### src/rtl/vp_fb_writer_if.sv
// -----------------------------------------------------------------------------
// vp_fb_writer_if
//
// Purpose:
//   Bundles the two handshakes of the frame-buffer writer into one interface:
//   the pull side towards the upstream video-processing output FIFO and the
//   push side towards frame-buffer memory.
//
// Signals:
//   data_ready  writer -> FIFO    one-cycle read tick
//   data_valid  FIFO   -> writer  FIFO holds at least one pixel
//   data        FIFO   -> writer  read data, valid the cycle after the tick
//   mem_wr      writer -> memory  write request, held until accepted
//   mem_ready   memory -> writer  write accepted when mem_wr & mem_ready
//   mem_addr    writer -> memory  write address
//   mem_data    writer -> memory  write data
//
// Modports:
//   master  used by vp_fb_writer
//   slave   used by the FIFO/memory side (or a testbench standing in for it)
// -----------------------------------------------------------------------------
interface vp_fb_writer_if #(
    parameter int DW = 12,
    parameter int AW = 20
);
    logic          data_ready;
    logic          data_valid;
    logic [DW-1:0] data;
    logic          mem_wr;
    logic          mem_ready;
    logic [AW-1:0] mem_addr;
    logic [DW-1:0] mem_data;

    modport master (
        output data_ready,
        input  data_valid,
        input  data,
        output mem_wr,
        input  mem_ready,
        output mem_addr,
        output mem_data
    );

    modport slave (
        input  data_ready,
        output data_valid,
        output data,
        input  mem_wr,
        output mem_ready,
        input  mem_addr,
        input  mem_data
    );
endinterface

### src/rtl/vp_fb_writer.sv
// -----------------------------------------------------------------------------
// vp_fb_writer
//
// Purpose:
//   Pulls filtered pixels one at a time from the upstream FIFO, tracks the
//   raster position (x, y) and writes each pixel to frame-buffer memory at
//   base + y*RL + x. Pulses o_frame_done after the last pixel of a frame has
//   been accepted by memory.
//
// Optional feature (compile-time macro VP_FB_DOUBLE_BUF_EN):
//   Defined   : ping-pong between two frame buffers. o_wr_buf toggles at each
//               frame done and o_rd_buf takes the buffer just completed.
//               Addresses span 0 .. 2*RL*NL-1.
//   Undefined : single buffer, o_wr_buf = o_rd_buf = 0, addresses span
//               0 .. RL*NL-1.
//
// Parameters:
//   DW  pixel data width
//   RL  pixels per line
//   NL  lines per frame
//   AW  memory address width (must hold 2*RL*NL-1)
//
// Ports:
//   i_clk          clock
//   i_rstn         synchronous active-low reset
//   i_enable       1 = fetch pixels; 0 = stay idle once the current pixel ends
//   i_frame_start  one-cycle pulse: realign raster counters to pixel 0
//   bus            FIFO read handshake + memory write handshake (master side)
//   o_frame_done   one-cycle pulse after the last pixel of a frame is accepted
//   o_wr_buf       buffer currently being written
//   o_rd_buf       buffer holding the last complete frame
//
// Per-pixel sequence (minimum 4 cycles):
//   IDLE -> RD (read tick) -> LATCH (capture FIFO data) -> WR (until accepted)
// -----------------------------------------------------------------------------
module vp_fb_writer #(
    parameter int DW = 12,
    parameter int RL = 640,
    parameter int NL = 480,
    parameter int AW = 20
) (
    input  logic            i_clk,
    input  logic            i_rstn,
    input  logic            i_enable,
    input  logic            i_frame_start,
    vp_fb_writer_if.master  bus,
    output logic            o_frame_done,
    output logic            o_wr_buf,
    output logic            o_rd_buf
);

    localparam int XW = (RL > 1) ? $clog2(RL) : 1;
    localparam int YW = (NL > 1) ? $clog2(NL) : 1;

    // Size of one frame in pixels; also the base of the second buffer.
    localparam logic [AW-1:0] FRAME_PIX = AW'(RL * NL);
    localparam logic [XW-1:0] X_LAST    = XW'(RL - 1);
    localparam logic [YW-1:0] Y_LAST    = YW'(NL - 1);

    typedef enum logic [1:0] {
        S_IDLE  = 2'd0,
        S_RD    = 2'd1,
        S_LATCH = 2'd2,
        S_WR    = 2'd3
    } state_t;

    state_t        state_q,      state_d;
    logic [XW-1:0] x_q,          x_d;
    logic [YW-1:0] y_q,          y_d;
    logic [AW-1:0] lin_q,        lin_d;
    logic          pend_q,       pend_d;
    logic          data_ready_q, data_ready_d;
    logic          mem_wr_q,     mem_wr_d;
    logic [AW-1:0] mem_addr_q,   mem_addr_d;
    logic [DW-1:0] mem_data_q,   mem_data_d;
    logic          frame_done_q, frame_done_d;
    logic          wr_buf_q,     wr_buf_d;
    logic          rd_buf_q,     rd_buf_d;

    logic [AW-1:0] base;
    logic          last_x;
    logic          last_y;

    // Base address of the buffer being written.
    always_comb begin
`ifdef VP_FB_DOUBLE_BUF_EN
        base = wr_buf_q ? FRAME_PIX : '0;
`else
        base = '0;
`endif
    end

    assign last_x = (x_q == X_LAST);
    assign last_y = (y_q == Y_LAST);

    // -------------------------------------------------------------------------
    // Next-state logic. Every output is a flop, so the read tick is decided in
    // IDLE and is high exactly while the FSM sits in RD.
    // -------------------------------------------------------------------------
    always_comb begin
        state_d      = state_q;
        x_d          = x_q;
        y_d          = y_q;
        lin_d        = lin_q;
        mem_wr_d     = mem_wr_q;
        mem_addr_d   = mem_addr_q;
        mem_data_d   = mem_data_q;
        wr_buf_d     = wr_buf_q;
        rd_buf_d     = rd_buf_q;
        data_ready_d = 1'b0;
        frame_done_d = 1'b0;
        // A frame-start is remembered from any state and only consumed in IDLE,
        // so an in-flight pixel still lands at its original address.
        pend_d       = pend_q | i_frame_start;

        unique case (state_q)
            S_IDLE: begin
                if (pend_q) begin
                    // Realign costs one idle cycle. A new pulse arriving in
                    // this very cycle stays pending.
                    x_d    = '0;
                    y_d    = '0;
                    lin_d  = '0;
                    pend_d = i_frame_start;
                end else if (i_enable && bus.data_valid) begin
                    data_ready_d = 1'b1;
                    state_d      = S_RD;
                end
            end

            S_RD: begin
                // FIFO read data appears on bus.data during LATCH; valid is
                // no longer looked at for this pixel.
                state_d = S_LATCH;
            end

            S_LATCH: begin
                mem_data_d = bus.data;
                mem_addr_d = base + lin_q;
                mem_wr_d   = 1'b1;
                state_d    = S_WR;
            end

            S_WR: begin
                if (bus.mem_ready) begin
                    mem_wr_d = 1'b0;
                    state_d  = S_IDLE;
                    if (last_x) begin
                        x_d = '0;
                        if (last_y) begin
                            y_d          = '0;
                            lin_d        = '0;
                            frame_done_d = 1'b1;
`ifdef VP_FB_DOUBLE_BUF_EN
                            wr_buf_d     = ~wr_buf_q;
                            rd_buf_d     = wr_buf_q;
`endif
                        end else begin
                            y_d   = y_q + 1'b1;
                            lin_d = lin_q + 1'b1;
                        end
                    end else begin
                        x_d   = x_q + 1'b1;
                        lin_d = lin_q + 1'b1;
                    end
                end
            end

            default: begin
                state_d = S_IDLE;
            end
        endcase
    end

    // -------------------------------------------------------------------------
    // State and output registers. Reset drops any pixel in flight.
    // -------------------------------------------------------------------------
    always_ff @(posedge i_clk) begin
        if (!i_rstn) begin
            state_q      <= S_IDLE;
            x_q          <= '0;
            y_q          <= '0;
            lin_q        <= '0;
            pend_q       <= 1'b0;
            data_ready_q <= 1'b0;
            mem_wr_q     <= 1'b0;
            mem_addr_q   <= '0;
            mem_data_q   <= '0;
            frame_done_q <= 1'b0;
            wr_buf_q     <= 1'b0;
            rd_buf_q     <= 1'b0;
        end else begin
            state_q      <= state_d;
            x_q          <= x_d;
            y_q          <= y_d;
            lin_q        <= lin_d;
            pend_q       <= pend_d;
            data_ready_q <= data_ready_d;
            mem_wr_q     <= mem_wr_d;
            mem_addr_q   <= mem_addr_d;
            mem_data_q   <= mem_data_d;
            frame_done_q <= frame_done_d;
            wr_buf_q     <= wr_buf_d;
            rd_buf_q     <= rd_buf_d;
        end
    end

    assign bus.data_ready = data_ready_q;
    assign bus.mem_wr     = mem_wr_q;
    assign bus.mem_addr   = mem_addr_q;
    assign bus.mem_data   = mem_data_q;
    assign o_frame_done   = frame_done_q;
    assign o_wr_buf       = wr_buf_q;
    assign o_rd_buf       = rd_buf_q;

endmodule

### src/flat_wrapper.sv
// flat-port wrapper written by rule: the top's interface ports become plain ports
module vp_fb_writer_flat 
#(
    parameter int DW = 12,
    parameter int RL = 640,
    parameter int NL = 480,
    parameter int AW = 20
)
  (i_clk, i_rstn, i_enable, i_frame_start, o_frame_done, o_wr_buf, o_rd_buf, bus_data_ready, bus_data_valid, bus_data, bus_mem_wr, bus_mem_ready, bus_mem_addr, bus_mem_data);
  vp_fb_writer_if #(.DW(DW), .AW(AW)) bus_i ();
  input  logic i_clk;
  input  logic i_rstn;
  input  logic i_enable;
  input  logic i_frame_start;
  output logic o_frame_done;
  output logic o_wr_buf;
  output logic o_rd_buf;
  output wire logic [$bits(bus_i.data_ready)-1:0] bus_data_ready;
  input wire logic [$bits(bus_i.data_valid)-1:0] bus_data_valid;
  input wire logic [$bits(bus_i.data)-1:0] bus_data;
  output wire logic [$bits(bus_i.mem_wr)-1:0] bus_mem_wr;
  input wire logic [$bits(bus_i.mem_ready)-1:0] bus_mem_ready;
  output wire logic [$bits(bus_i.mem_addr)-1:0] bus_mem_addr;
  output wire logic [$bits(bus_i.mem_data)-1:0] bus_mem_data;
  assign bus_data_ready = bus_i.data_ready;
  assign bus_i.data_valid = bus_data_valid;
  assign bus_i.data = bus_data;
  assign bus_mem_wr = bus_i.mem_wr;
  assign bus_i.mem_ready = bus_mem_ready;
  assign bus_mem_addr = bus_i.mem_addr;
  assign bus_mem_data = bus_i.mem_data;
  vp_fb_writer #(.DW(DW), .RL(RL), .NL(NL), .AW(AW)) u_core (.i_clk(i_clk), .i_rstn(i_rstn), .i_enable(i_enable), .i_frame_start(i_frame_start), .bus(bus_i), .o_frame_done(o_frame_done), .o_wr_buf(o_wr_buf), .o_rd_buf(o_rd_buf));
endmodule
### config.mk
export PLATFORM = asap7
export DESIGN_NAME = vp_fb_writer_flat
export DESIGN_NICKNAME = d
export VERILOG_FILES = /design/src/rtl/vp_fb_writer_if.sv /design/src/rtl/vp_fb_writer.sv /design/src/flat_wrapper.sv
export SDC_FILE = /design/constraint.sdc
export NUM_CORES = 1
export LEC_CHECK = 0
export BUFFER_PORTS_ARGS = -buffer_cell BUFx2_ASAP7_75t_R
export CAP_MARGIN = 20
export CORE_AREA = 2 2 11.9 12.1
export CORNER = TC
export CTS_CLUSTER_DIAMETER = 8
export CTS_CLUSTER_SIZE = 20
export DETAILED_ROUTE_END_ITERATION = 7
export DIE_AREA = 0 0 13.9 14.1
export PLACE_DENSITY = 0.86
export SYNTH_ARGS = -nofsm -noshare
export SYNTH_HDL_FRONTEND = slang
export SYNTH_SLANG_ARGS = --single-unit
### constraint.sdc
# times in ps, capacitances in fF
create_clock -name i_clk -period 255 [get_ports i_clk]
set_input_delay 25.5 -clock i_clk [delete_from_list [all_inputs] [get_ports i_clk]]
set_output_delay 25.5 -clock i_clk [all_outputs]
set_load 10 [all_outputs]
# Word-level counts from Yosys, hierarchy flattened
# Cells that the tools add are included.
# op_classes
multipliers	0
shift	0
n_mux	24
div	0
eq_ne	10
n_addsub	3
n_bitwise	3
n_reduce_logical	10
order_cmp	0
# ops
operator	n
20-bit 2-to-1 mux	4
20-bit one-hot mux with 2 select lines	1
9-bit 2-to-1 mux	4
10-bit 2-to-1 mux	3
20-bit by 1-bit adder with 20-bit output, second input constant	1
10-bit one-hot mux with 2 select lines	1
9-bit one-hot mux with 2 select lines	1
10-bit by 1-bit adder with 10-bit output, second input constant	1
10-bit == test, second input constant	1
9-bit by 1-bit adder with 9-bit output, second input constant	1
9-bit == test, second input constant	1
2-bit one-hot mux with 4 select lines	1
4-bit AND reduction	2
2-bit 2-to-1 mux	3
2-bit by 1-bit != test with 1-bit output, second input constant	3
3-bit AND reduction	2
1-bit 2-to-1 mux	5
2-bit == test, second input constant	2
2-bit != test, second input constant	2
2-bit nonzero test	2
3-bit OR reduction	1
2-bit by 1-bit == test with 1-bit output, second input constant	1
2-bit zero test	1
1-bit inverter	2
4 further kinds	4
# word_totals
rom_bits	0
mem_bits_rw	0
latchBits	0
input_bits	18
out_inout_bits	37
register_bits	77
mem_count	0
word_cells	60

# Depth between registers and ports, before layout
# Gate-level depths: netlist of run 1.
# logic_depth
ltp_word	5
mapped_depth	7
depth_no_buf	5

# Least setup slack after synthesis of run 1
# Ideal clock, no wire load.
# synth_timing
path_type	register -> register
startpoint	reg u_core.lin_q[12]
endpoint	reg u_core.lin_q[19]
path_stages_with_launch	6
synth_period_minus_slack_ps	288.6
setup_time_ps	16.7
path_buffers	0
arrival_time_ps	271.9
setup_slack_ps	-33.6
required_time_ps	238.3
cell_sequence	DFFHQNx1 -> OR5x1 -> OR4x1 -> OR5x1 -> XOR2x2 -> AND2x2
# synth_between
elab_chain_len	5
# synth_lines
element	line	source
from (decl)	vp_fb_writer.sv:70	logic [AW-1:0] lin_q, lin_d;
from (signal assigned)	vp_fb_writer.sv:196	lin_q <= lin_d;
20-bit by 1-bit adder with 20-bit output *	vp_fb_writer.sv:160, vp_fb_writer.sv:164	
20-bit 2-to-1 mux	vp_fb_writer.sv:150	if (last_y) begin
20-bit 2-to-1 mux *	vp_fb_writer.sv:148	if (last_x) begin
20-bit 2-to-1 mux *	vp_fb_writer.sv:145	if (bus.mem_ready) begin
20-bit one-hot mux with 2 select lines *	vp_fb_writer.sv:116	unique case (state_q)
# Every way passes the cells marked *; elsewhere a longest branch is shown, timed or not. The select of a mux whose other input is x is not followed.
# A chain may end at the register's enable or synchronous reset.

# Worst setup path after layout of run 1
# layout_timing
startpoint	reg u_core.lin_q[13]
endpoint	reg u_core.lin_q[19]
# The elaborated chain is that of the path after synthesis.

==> results of run 1 <==
[routing by layer]
metal,vias to the layer above,GRT usage (%),part of all wire (%),wire length (um)
M1,1533,-,-,-
M2,2044,14.2,37,390
M3,294,13.5,47,502
M4,37,2.48,13,135
M5,0,1.93,3.0,32
M6,0,0,0,0
M7,-,0,0,0
[tightest hold or removal path: stages]
cell and delay (ps):
BUFx2 13, OR3x1 13, OA211x2 22
[what timing repair did]
item,4_1_cts,5_1_grt
endpoints found under the setup margin,61,66
pin swaps,36,26
hold endpoints to repair,9,0
resized for setup,9,7
hold buffers,6,0
cloned,4,0
setup buffers,11,1
[stage by stage]
step	util [%]	std cells	hold WS, ps
after floorplan	-	371	30.9
after global placement	62.4	537	55.7
after detailed placement	62.4	537	54.9
after CTS	66.4	573	7.33
after global routing	66.7	574	3.98
final	66.7	574	8.16
[cell usage in the layout, fill, tap and decap left out, types with 2 or more instances in the layout]
cell type   n
AND3x1     20
DFFHQNx1   76
BUFx6f      9
OR4x1      12
OA211x2    36
OAI21x1    13
AO21x1      6
XOR2x2     10
OR3x1      29
AOI221x1    2
AO21x2      2
BUFx2      69
OR2x2       8
AND2x4      2
AOI22x1     4
INVx2       2
BUFx3      65
AOI21x1     2
XNOR2x2     2
AND4x1      2
AND3x2      3
NAND2x1    33
OA21x2      8
INVx1      47
BUFx4f      3
OA33x2      2
OR3x2       2
OR5x1       8
AND2x2     12
INVx3       2
TIELOx1     2
[kinds of logic (layout without fill, tap and decap cells)]
group                     after synthesis  count (layout)  synth area share (%)
xor gates and xnor gates               12              12                  3.89
buffers and inverters                  71             200                  7.98
AOI/OAI and AO/OA                      74              76                  17.5
and+or+nand+nor                       135             135                  25.2
DFF                                    77              77                  45.4
other                                   1               2                0.0884
[worst max-delay path by stage]
| stage | startpoint | end |
|---|---|---|
| after CTS | u_core.lin_q[4] | u_core.lin_q[19] |
| after floorplan | u_core.lin_q[12] | u_core.lin_q[19] |
| after global placement | u_core.state_q[1] | u_core.lin_q[17] |
| after detailed placement | u_core.state_q[1] | u_core.lin_q[17] |
| final | u_core.lin_q[13] | u_core.lin_q[19] |
| after global routing | u_core.lin_q[13] | u_core.lin_q[19] |
[power groups by stage]
stage	Clock (mW)	Combinational [mW]	Sequential, mW
detailed placement	0	0.140	0.397
global route	0.236	0.160	0.381
global placement	0	0.139	0.397
floorplan	0	0.108	0.396
finish	0.226	0.154	0.381
CTS	0.226	0.152	0.381
[sequential cells by signal, indices dropped and copies added (netlist names)]
name and count:
u_core.bus.mem_wr 1, u_core.y_q 9, u_core.o_frame_done 1, u_core.x_q 10, u_core.state_q 2, u_core.bus.data_ready 1
u_core.bus.mem_addr 20, u_core.lin_q 20, u_core.bus.mem_data 12, u_core.pend_q 1
[final cells by class]
class | instances | area (sq um)
well taps | 72 | 2.10
clock inverters | 2 | 0.146
tie cells | 2 | 0.0875
repair buffers | 136 | 11.8
flip-flops and latches | 77 | 22.5
fillers | 406 | 31.8
inverters | 49 | 2.17
clock buffers | 13 | 1.49
multi-input cells | 223 | 23.4
==> reports/summary.txt, run 1 <==
Reg2reg path depth - 5
CP max stage cell - DFFHQNx1
CTS root buffer - BUFx2
Flop-to-flop setup slack - -20 ps
Area Overhead vs Synth - 28.7%
Worst vdd ir - 0.00449 V
Grt total ovfl - 0
Drt first pass iters - 6
Failing checks - negative setup slack
Instance count on the critical path - 5
Logic pwr share - 20.2%
Worst-path maximum fanout - 3
Design area - 63.7 sq um
Pint - 538 uW
Cell taking the most area after synthesis - DFFHQNx1
Synth area leaders - DFFHQNx1, OA211x2, NAND2x1, OR3x1, INVx1
Avg WL per Cell - 1.85 um
P_sw - 223 uW
Pin slew with the least headroom to its limit - 92.1 ps
First-pass GRT wire length - 1720 um
GRT Total Usage - 6.61%
Post-route setup TNS - -326 ps
DRT iter0 DRCs - 81
F_max - 3640 MHz
Count of final setup violators - 30
Crit path largest cell delay - 60 ps
Yosys Warn Count - 1
Worst setup SP type - register
Final WL - 1060 um
Final slew viol count - 0
Final hold violation count - 0
Clk pin slew, worst setup/hold paths - 40 ps
Synth cell count leaders - DFFHQNx1, INVx1, OA211x2
DPL Wire Length - 738 um
Vias - 3,908
CTS buffer count - 9
Top_reg_cell synth - DFFHQNx1
Row cnt - 36
Worst r2r dst - u_core.lin_q[19]
Critical path's top delay family - simple AND/OR/NAND/NOR gates
RSZ-0062 raised after global routing - yes
Seq/Total Area, Yosys - 45.4%
WHS Endpoint - u_core.bus.mem_data[0]
Rel. slew slack - 71.2%
Skew-Pair Late Insertion Delay - 65 ps
Asr flop ratio synth - 0%
Critical path endpoint category - register
Max-cap violations - 0
Clk pwr share - 29.7%
Share of post-route cells with drive strength above 1 - 48.2%
Outcome - finished with violations
Mapped cell area - 49.5 sq um
Syn avg cell area - 0.134 sq um
Placed cell areas - 59.6 sq um
Final ANT Viol Nets - 0
FF+latch count, synth - 77
Die ar. - 196 sq um
Distinct cell type count after synthesis - 31
CP Class - register to register
Synth top area share - 45.4%
Post-route setup slack - -20.0 ps
Overall Power - 761 uW
Crit path cell chain - OR5x1 -> OR4x1 -> OR5x1 -> XOR2x2 -> AND2x2
P_leak - 68.1 nW
Most numerous cell in the Yosys netlist - DFFHQNx1
CTS H-tree depth - 3
Hold Crit Class - input port to register
Inserted Diodes - 0
Place WS - -28.8 ps
CTS Sinks - 77
Largest net degree at the start of global routing - 26
IO buf count - 52
Final period util - 108%
Cell count after synthesis - 370
Hold Startpoint - bus_data[0]
Clock skew - 7.59 ps
Core area - 95.5 sq um
Ports - 55
Vias per inst - 6.81
Hold depth - 3
Min Tclk post-route - 275 ps
Clock Tree Buf Depth - 2
Worst Path Required - 307 ps
Vias in the first global route - 3,581
Net Sw Frac - 29.3%
Seq pwr share - 50.1%
Die H - 14.1 um
Crit path DAT - 327 ps
CP Buf/Inv Count - 0
CTS tree - done
CP most frequent cell - OR5x1
DIE WIDTH - 13.9 um
Final nets - 516
DR DRC count - 0
PD cells - 11,900 mW/mm^2
Reg2Reg Launch Point - u_core.lin_q[13]
Routability cong. - 0.539
Initial Util - 51.8%
Note: power is estimated with default switching activity, not from simulation.
==> run 2: changes to the inputs <==
Settings changed: ABC_AREA set to 1, CORE_AREA 2 2 11.9 12.1 to 2 2 12.3 12.5, DIE_AREA 0 0 13.9 14.1 to 0 0 14.3 14.5, PLACE_DENSITY 0.86 to 0.87, RECOVER_POWER set to 50.
==> reports/summary.txt, run 2 <==
Outcome - finished with violations (unchanged)
Failing checks - negative setup slack (unchanged)
PD cells - 12,000 mW/mm^2 (was 11,900 mW/mm^2)
Commonest non-fill, non-tap cell in the layout - BUFx2 (was DFFHQNx1)
Clock skew - 6.82 ps (was 7.59 ps)
Die H - 14.5 um (was 14.1 um)
Most numerous cell in the Yosys netlist - INVx1 (was DFFHQNx1)
Critical Path Start - u_core.state_q[1] (was u_core.lin_q[13])
Worst setup SP type - register (unchanged)
DPL Wire Length - 745 um (was 738 um)
Hold Crit Class - input port to register (unchanged)
Clk pin slew, worst setup/hold paths - 41 ps (was 40 ps)
Syn avg cell area - 0.125 sq um (was 0.134 sq um)
Flop-to-flop setup slack - -7 ps (was -20 ps)
Final hold violation count - 0 (unchanged)
RSZ-0062 raised after global routing - yes (unchanged)
Ports - 55 (unchanged)
Overall Power - 847 uW (was 761 uW)
Max-cap violations - 0 (unchanged)
Mapped cell area - 55.0 sq um (was 49.5 sq um)
CTS Sinks - 77 (unchanged)
Core area - 105 sq um (was 95.5 sq um)
Post-route setup slack - -7.30 ps (was -20.0 ps)
CTS H-tree depth - 3 (unchanged)
Adder-Cell Fraction of Synth Area - 0% (unchanged)
P_leak - 68.3 nW (was 68.1 nW)
Routed wl M4 - 83 um (was 135 um)
Rel. slew slack - 72.6% (was 71.2%)
Vias - 3,974 (was 3,908)
Grt total ovfl - 0 (unchanged)
First-pass GRT wire length - 1650 um (was 1720 um)
Vias per inst - 6.02 (was 6.81)
CP max stage cell - DFFHQNx2 (was DFFHQNx1)
FF+latch count, synth - 77 (unchanged)
Critical path's top delay family - simple AND/OR/NAND/NOR gates (unchanged)
Avg WL per Cell - 1.64 um (was 1.85 um)
Min Tclk post-route - 262 ps (was 275 ps)
Crit path cell chain - BUFx6f -> NAND3x2 -> AOI21x1 -> NAND2x2 -> NOR2x2 -> NAND2x1 -> NOR2x1 -> NOR3x1 (was OR5x1 -> OR4x1 -> OR5x1 -> XOR2x2 -> AND2x2)
CP Class - register to register (unchanged)
IO buf count - 52 (unchanged)
Largest family of logic cells by synthesized area - simple AND/OR/NAND/NOR gates (unchanged)
Skew-Pair Late Insertion Delay - 67 ps (was 65 ps)
Final period util - 103% (was 108%)
Top_reg_cell synth - DFFHQNx1 (unchanged)
Final nets - 597 (was 516)
Area Overhead vs Synth - 28.1% (was 28.7%)
DIE WIDTH - 14.3 um (was 13.9 um)
Worst-path maximum fanout - 4 (was 3)
CTS tree - done (unchanged)
Routability cong. - 0.565 (was 0.539)
Initial Util - 52.5% (was 51.8%)
Critical Path Sink - u_core.lin_q[15] (was u_core.lin_q[19])
Count of final setup violators - 6 (was 30)
Final WL - 1080 um (was 1060 um)
CTS buffer count - 9 (unchanged)
Wire length on M3 - 550 um (was 502 um)
Yosys Warn Count - 1 (unchanged)
Xor/xnor share of the synthesized area - 2.62% (was 3.89%)
Clock Tree Buf Depth - 2 (unchanged)
Asr flop ratio synth - 0% (unchanged)
Row cnt - 38 (was 36)
Largest net degree at the start of global routing - 36 (was 26)
Drt first pass iters - 4 (was 6)
Synth cell count leaders - INVx1, DFFHQNx1, NAND2x1 (was DFFHQNx1, INVx1, OA211x2)
Final ANT Viol Nets - 0 (unchanged)
Die ar. - 207 sq um (was 196 sq um)
Crit path DAT - 314 ps (was 327 ps)
Synth top area share - 40.8% (was 45.4%)
Most frequent cells in the layout - BUFx2, INVx1, DFFHQNx1 (was DFFHQNx1, BUFx2, BUFx3)
CTS root buffer - BUFx2 (unchanged)
F_max - 3810 MHz (was 3640 MHz)
Hold depth - 4 (was 3)
CP Buf/Inv Count - 1 (was 0)
Reg2reg path depth - 8 (was 5)
Cells after DPL - 587 (was 537)
Worst Path Required - 307 ps (about the same)
Crit path largest cell delay - 78 ps (was 60 ps)
Share of post-route cells with drive strength above 1 - 42.3% (was 48.2%)
DR DRC count - 0 (unchanged)
Distinct cell type count after synthesis - 28 (was 31)
Final slew viol count - 0 (unchanged)
Instance count on the critical path - 8 (was 5)
DRT iter0 DRCs - 101 (was 81)
Cell taking the most area after synthesis - DFFHQNx1 (unchanged)
Reg2Reg Launch Point - u_core.state_q[1] (was u_core.lin_q[13])
Seq/Total Area, Yosys - 40.8% (was 45.4%)
Synth area leaders - DFFHQNx1, NAND2x1, NOR2x1, OA211x2, INVx1 (was DFFHQNx1, OA211x2, NAND2x1, OR3x1, INVx1)
M2 WL - 407 um (was 390 um)
Critical path endpoint category - register (unchanged)
Inserted Diodes - 0 (unchanged)
Simple-gate share of the synthesized area - 28.4% (was 25.2%)
Final cell count without fillers - 660 (was 574)
Vias in the first global route - 3,757 (was 3,581)
Layout Utilization - 67.3% (was 66.7%)
GRT Total Usage - 5.83% (was 6.61%)
Worst vdd ir - 0.00543 V (was 0.00449 V)
Cell count after synthesis - 439 (was 370)
Compound-Gate Fraction of Synth Area - 18.5% (was 17.5%)
Worst r2r dst - u_core.lin_q[15] (was u_core.lin_q[19])
Pin slew with the least headroom to its limit - 87.5 ps (was 92.1 ps)
-- run 2: changes by cell type in the layout (fill, tap and decap cells not counted), moves of 17 or more --
cell	previous run	this run
NOR2x1	1	46
INVx1	47	78
OR3x1	29	2
BUFx2	69	95
NAND2x1	33	57
BUFx3	65	47
AOI21x1	2	19
-- run 2: metrics by stage --
step                      worst slack [ps]  area [sq um]  hold WS [ps]  setup TNS [ps]
final                                -7.30          70.5          4.53           -18.5
after global routing                 -17.3          70.5          1.58            -145
after CTS                            -6.80          67.3         0.673           -21.8
after detailed placement             -13.8          63.2          52.1           -66.1
after global placement               -7.14          63.2          51.4           -18.9
after floorplan                      -9.39          55.2          34.3           -72.4
-- run 2: layer usage --
metal	GRT usage, %	vias to the layer above	share of wire [%]
M1	-	1663	-
M2	12.4	2091	38
M3	12.3	175	51
M4	1.79	45	7.7
M5	1.72	0	3.5
M6	0	0	0
M7	0	-	0
-- run 2: power breakdown --
group	total (mW)	internal, mW	switching [mW]
Sequential	0.406	0.390	0.0158
Combinational	0.248	0.0980	0.150
Clock	0.193	0.0563	0.137
-- run 2: timing repair --
| action | 4_1_cts | 5_1_grt |
|---|---|---|
| pin swaps | 1 | 24 |
| hold buffers | 29 | 3 |
| setup buffers | 4 | 15 |
| gates cloned | 1 | 5 |
| setup endpoints to repair | 21 | 50 |
| gates resized for setup | 8 | 22 |
| endpoints found under the hold margin | 17 | 3 |
-- run 2: tightest hold or removal path, stage by stage --
cell     delay (ps)
BUFx2            13
BUFx2            21
AO21x1           21
AOI21x1           9
-- run 2: worst min-delay path by stage --
| stage | startpoint | to | slack (ps) |
|---|---|---|---|
| floorplan | i_frame_start | u_core.pend_q | 34 |
| global placement | i_frame_start | u_core.pend_q | 51 |
| detailed placement | i_frame_start | u_core.pend_q | 52 |
| CTS | bus_data[6] | u_core.bus.mem_data[6] | 0.7 |
| global route | bus_mem_ready | u_core.bus.mem_wr | 2 |
| finish | bus_mem_ready | u_core.bus.mem_wr | 5 |
-- run 2: layout make-up --
cell class / count / area, sq um
clock inverters: 6 / 0.569
well taps: 76 / 2.22
multi-input cells: 261 / 28.2
inverters: 82 / 3.70
repair buffers: 146 / 12.5
fillers: 465 / 34.2
flip-flops and latches: 77 / 22.5
clock buffers: 10 / 0.773
tie cells: 2 / 0.0875
-- run 2: cell families after synthesis --
family,after synthesis
DFF,77
and+or+nand+nor,158
AOI/OAI and AO/OA,93
xor gates and xnor gates,9
buffers and inverters,101
other,1
==> run 3: changes to the inputs <==
Settings changed: CORE_AREA 2 2 12.3 12.5 to 2 2 16.7 16.9, CTS_BUF_LIST set to BUFx4_ASAP7_75t_R, DIE_AREA 0 0 14.3 14.5 to 0 0 18.7 18.9, GPL_TIMING_DRIVEN set to 0, PLACE_DENSITY 0.87 to 0.54.
==> reports/summary.txt, run 3 (synthesized netlist as in run 2, its figures left out) <==
Outcome - finished with violations (unchanged)
Failing checks - negative setup slack (unchanged)
DIE WIDTH - 18.7 um (was 14.3 um)
Routability cong. - 0.530 (was 0.565)
Clock Tree Buf Depth - 2 (unchanged)
DRT iter0 DRCs - 44 (was 101)
Drt first pass iters - 3 (was 4)
DR DRC count - 0 (unchanged)
FILL cells - 1,019 (was 465)
Row cnt - 54 (was 38)
CTS H-tree depth - 3 (unchanged)
Grt total ovfl - 0 (unchanged)
Reg2reg path depth - 9 (was 8)
Worst setup SP type - register (unchanged)
F_max - 3850 MHz (was 3810 MHz)
Place WS - -35.6 ps (was -13.8 ps)
Clock skew - 4.39 ps (was 6.82 ps)
GRT Total Usage - 4.09% (was 5.83%)
Share of post-route cells with drive strength above 1 - 38.5% (was 42.3%)
First-pass GRT wire length - 1870 um (was 1650 um)
Skew-Pair Late Insertion Delay - 65 ps (was 67 ps)
Clk pin slew, worst setup/hold paths - 25 ps (was 41 ps)
Commonest non-fill, non-tap cell in the layout - BUFx2 (unchanged)
Post-route setup slack - -4.79 ps (was -7.30 ps)
Count of final setup violators - 12 (was 6)
CP max stage cell - DFFHQNx1 (was DFFHQNx2)
Worst vdd ir - 0.00296 V (was 0.00543 V)
Worst Path Required - 306 ps (was 307 ps)
Design area - 68.0 sq um (was 70.5 sq um)
Multi-input logic area - 28.2 sq um (about the same)
Die ar. - 353 sq um (was 207 sq um)
Hold depth - 3 (was 4)
CP Class - register to register (unchanged)
Max-cap violations - 0 (unchanged)
Instance count on the critical path - 9 (was 8)
DPL Wire Length - 869 um (was 745 um)
Crit path largest cell delay - 57 ps (was 78 ps)
Vias in the first global route - 3,846 (was 3,757)
IO buf count - 52 (unchanged)
P_leak - 61.2 nW (was 68.3 nW)
Ports - 55 (unchanged)
Core area - 213 sq um (was 105 sq um)
Avg WL per Cell - 1.73 um (was 1.64 um)
CTS Sinks - 77 (unchanged)
Final WL - 1140 um (was 1080 um)
PD cells - 12,400 mW/mm^2 (was 12,000 mW/mm^2)
Final slew viol count - 0 (unchanged)
Final ANT Viol Nets - 0 (unchanged)
CTS root buffer - BUFx4 (was BUFx2)
Final hold violation count - 0 (unchanged)
Final period util - 102% (was 103%)
Reg area - 22.5 sq um (about the same)
Crit path DAT - 311 ps (was 314 ps)
Critical path's top delay family - simple AND/OR/NAND/NOR gates (unchanged)
Vias per inst - 5.77 (was 6.02)
Inserted Diodes - 0 (unchanged)
Critical path endpoint category - register (unchanged)
Most frequent cells in the layout - BUFx2, INVx1, DFFHQNx1 (unchanged)
Die H - 18.9 um (was 14.5 um)
CP Buf/Inv Count - 3 (was 1)
Min Tclk post-route - 260 ps (was 262 ps)
Hold WS - 7.32 ps (was 4.53 ps)
Placed cell areas - 62.1 sq um (was 63.2 sq um)
CTS tree - done (unchanged)
Overall Power - 845 uW (was 847 uW)
Initial Util - 25.8% (was 52.5%)
Crit path cell chain - BUFx6f -> NOR2x2 -> NAND2x2 -> NAND2x2 -> NAND2x2 -> BUFx6f -> AOI21x1 -> BUFx6f -> NOR3x1 (was BUFx6f -> NAND3x2 -> AOI21x1 -> NAND2x2 -> NOR2x2 -> NAND2x1 -> NOR2x1 -> NOR3x1)
Hold Crit Class - input port to register (unchanged)
Worst-path maximum fanout - 5 (was 4)
Final nets - 562 (was 597)
Area Overhead vs Synth - 23.6% (was 28.1%)
CTS buffer count - 9 (unchanged)
Vias - 3,784 (was 3,974)
Rel. slew slack - 77.9% (was 72.6%)
RSZ-0062 raised after global routing - yes (unchanged)
Pin slew with the least headroom to its limit - 70.8 ps (was 87.5 ps)
Largest net degree at the start of global routing - 14 (was 36)
==> run 3: cell types whose count changed in the layout (fill, tap and decap cells not counted), moves of 3 or more <==
| cell | before | now |
|---|---|---|
| BUFx3 | 47 | 22 |
| BUFx2 | 95 | 82 |
| BUFx4 | 0 | 9 |
| INVx4 | 0 | 4 |
| NOR2x1 | 46 | 42 |
| NOR2x2 | 5 | 9 |
| BUFx6f | 10 | 7 |
| INVx5 | 4 | 1 |
==> run 3: path summary, 6_finish.rpt <==
check	startpoint	endpoint	slack, ps
worst max-delay path	u_core.state_q[0]	u_core.lin_q[15]	-5
worst max register to register	u_core.state_q[0]	u_core.lin_q[15]	-5
worst min register to register	u_core.x_q[5]	u_core.x_q[5]	55
worst min-delay path	bus_data[8]	u_core.bus.mem_data[8]	7
==> run 3: cell type report <==
cell class                 instances  area share, %
timing repair buffer              93           10.6
sequential                        77           33.0
clock inverter                     6          0.729
clock buffer                       9           1.35
buffer                            19           2.68
tie                                2          0.129
tap                              108           4.63
multi-input combinational        260           41.5
inverter                          82           5.38
==> run 3: power breakdown <==
group          total [mW]  internal, mW  leakage, nW  switching, mW
Sequential          0.406         0.391         17.0         0.0151
Combinational       0.234        0.0852         42.6          0.149
Clock               0.205        0.0742         1.64          0.130
Total               0.845         0.550         61.2          0.294
==> run 3: worst min-delay path, cell delays in order <==
cell     delay (ps)
BUFx2            15
BUFx2            17
OA211x2          29
==> run 3: per-layer routing <==
metal / share of wire, % / global-route usage, % / vias up / wire length [um]
M1: - / - / 1591 / -
M2: 42 / 8.93 / 2028 / 481
M3: 48 / 8.07 / 127 / 550
M4: 6.4 / 1.82 / 38 / 73
M5: 2.6 / 1.10 / 0 / 30
M6: 0 / 0 / 0 / 0
M7: 0 / 0 / - / 0
==> run 3: through the flow <==
step | setup TNS, ps | utilization [%] | cells
global route | -276 | 31.9 | 656
CTS | -138 | 31.5 | 652
detailed placement | -994 | 29.1 | 600
finish | -32.4 | 31.9 | 656
floorplan | -72.4 | - | 440
global placement | -894 | 29.1 | 600
==> run 3: repair_timing <==
item / in CTS / in global routing
gates resized for setup: 11 / 13
gates cloned: 2 / 0
setup endpoints to repair: 53 / 59
setup buffers: 16 / 4
hold endpoints to repair: 16 / 0
hold buffers: 19 / 0
pin swaps: 9 / 10
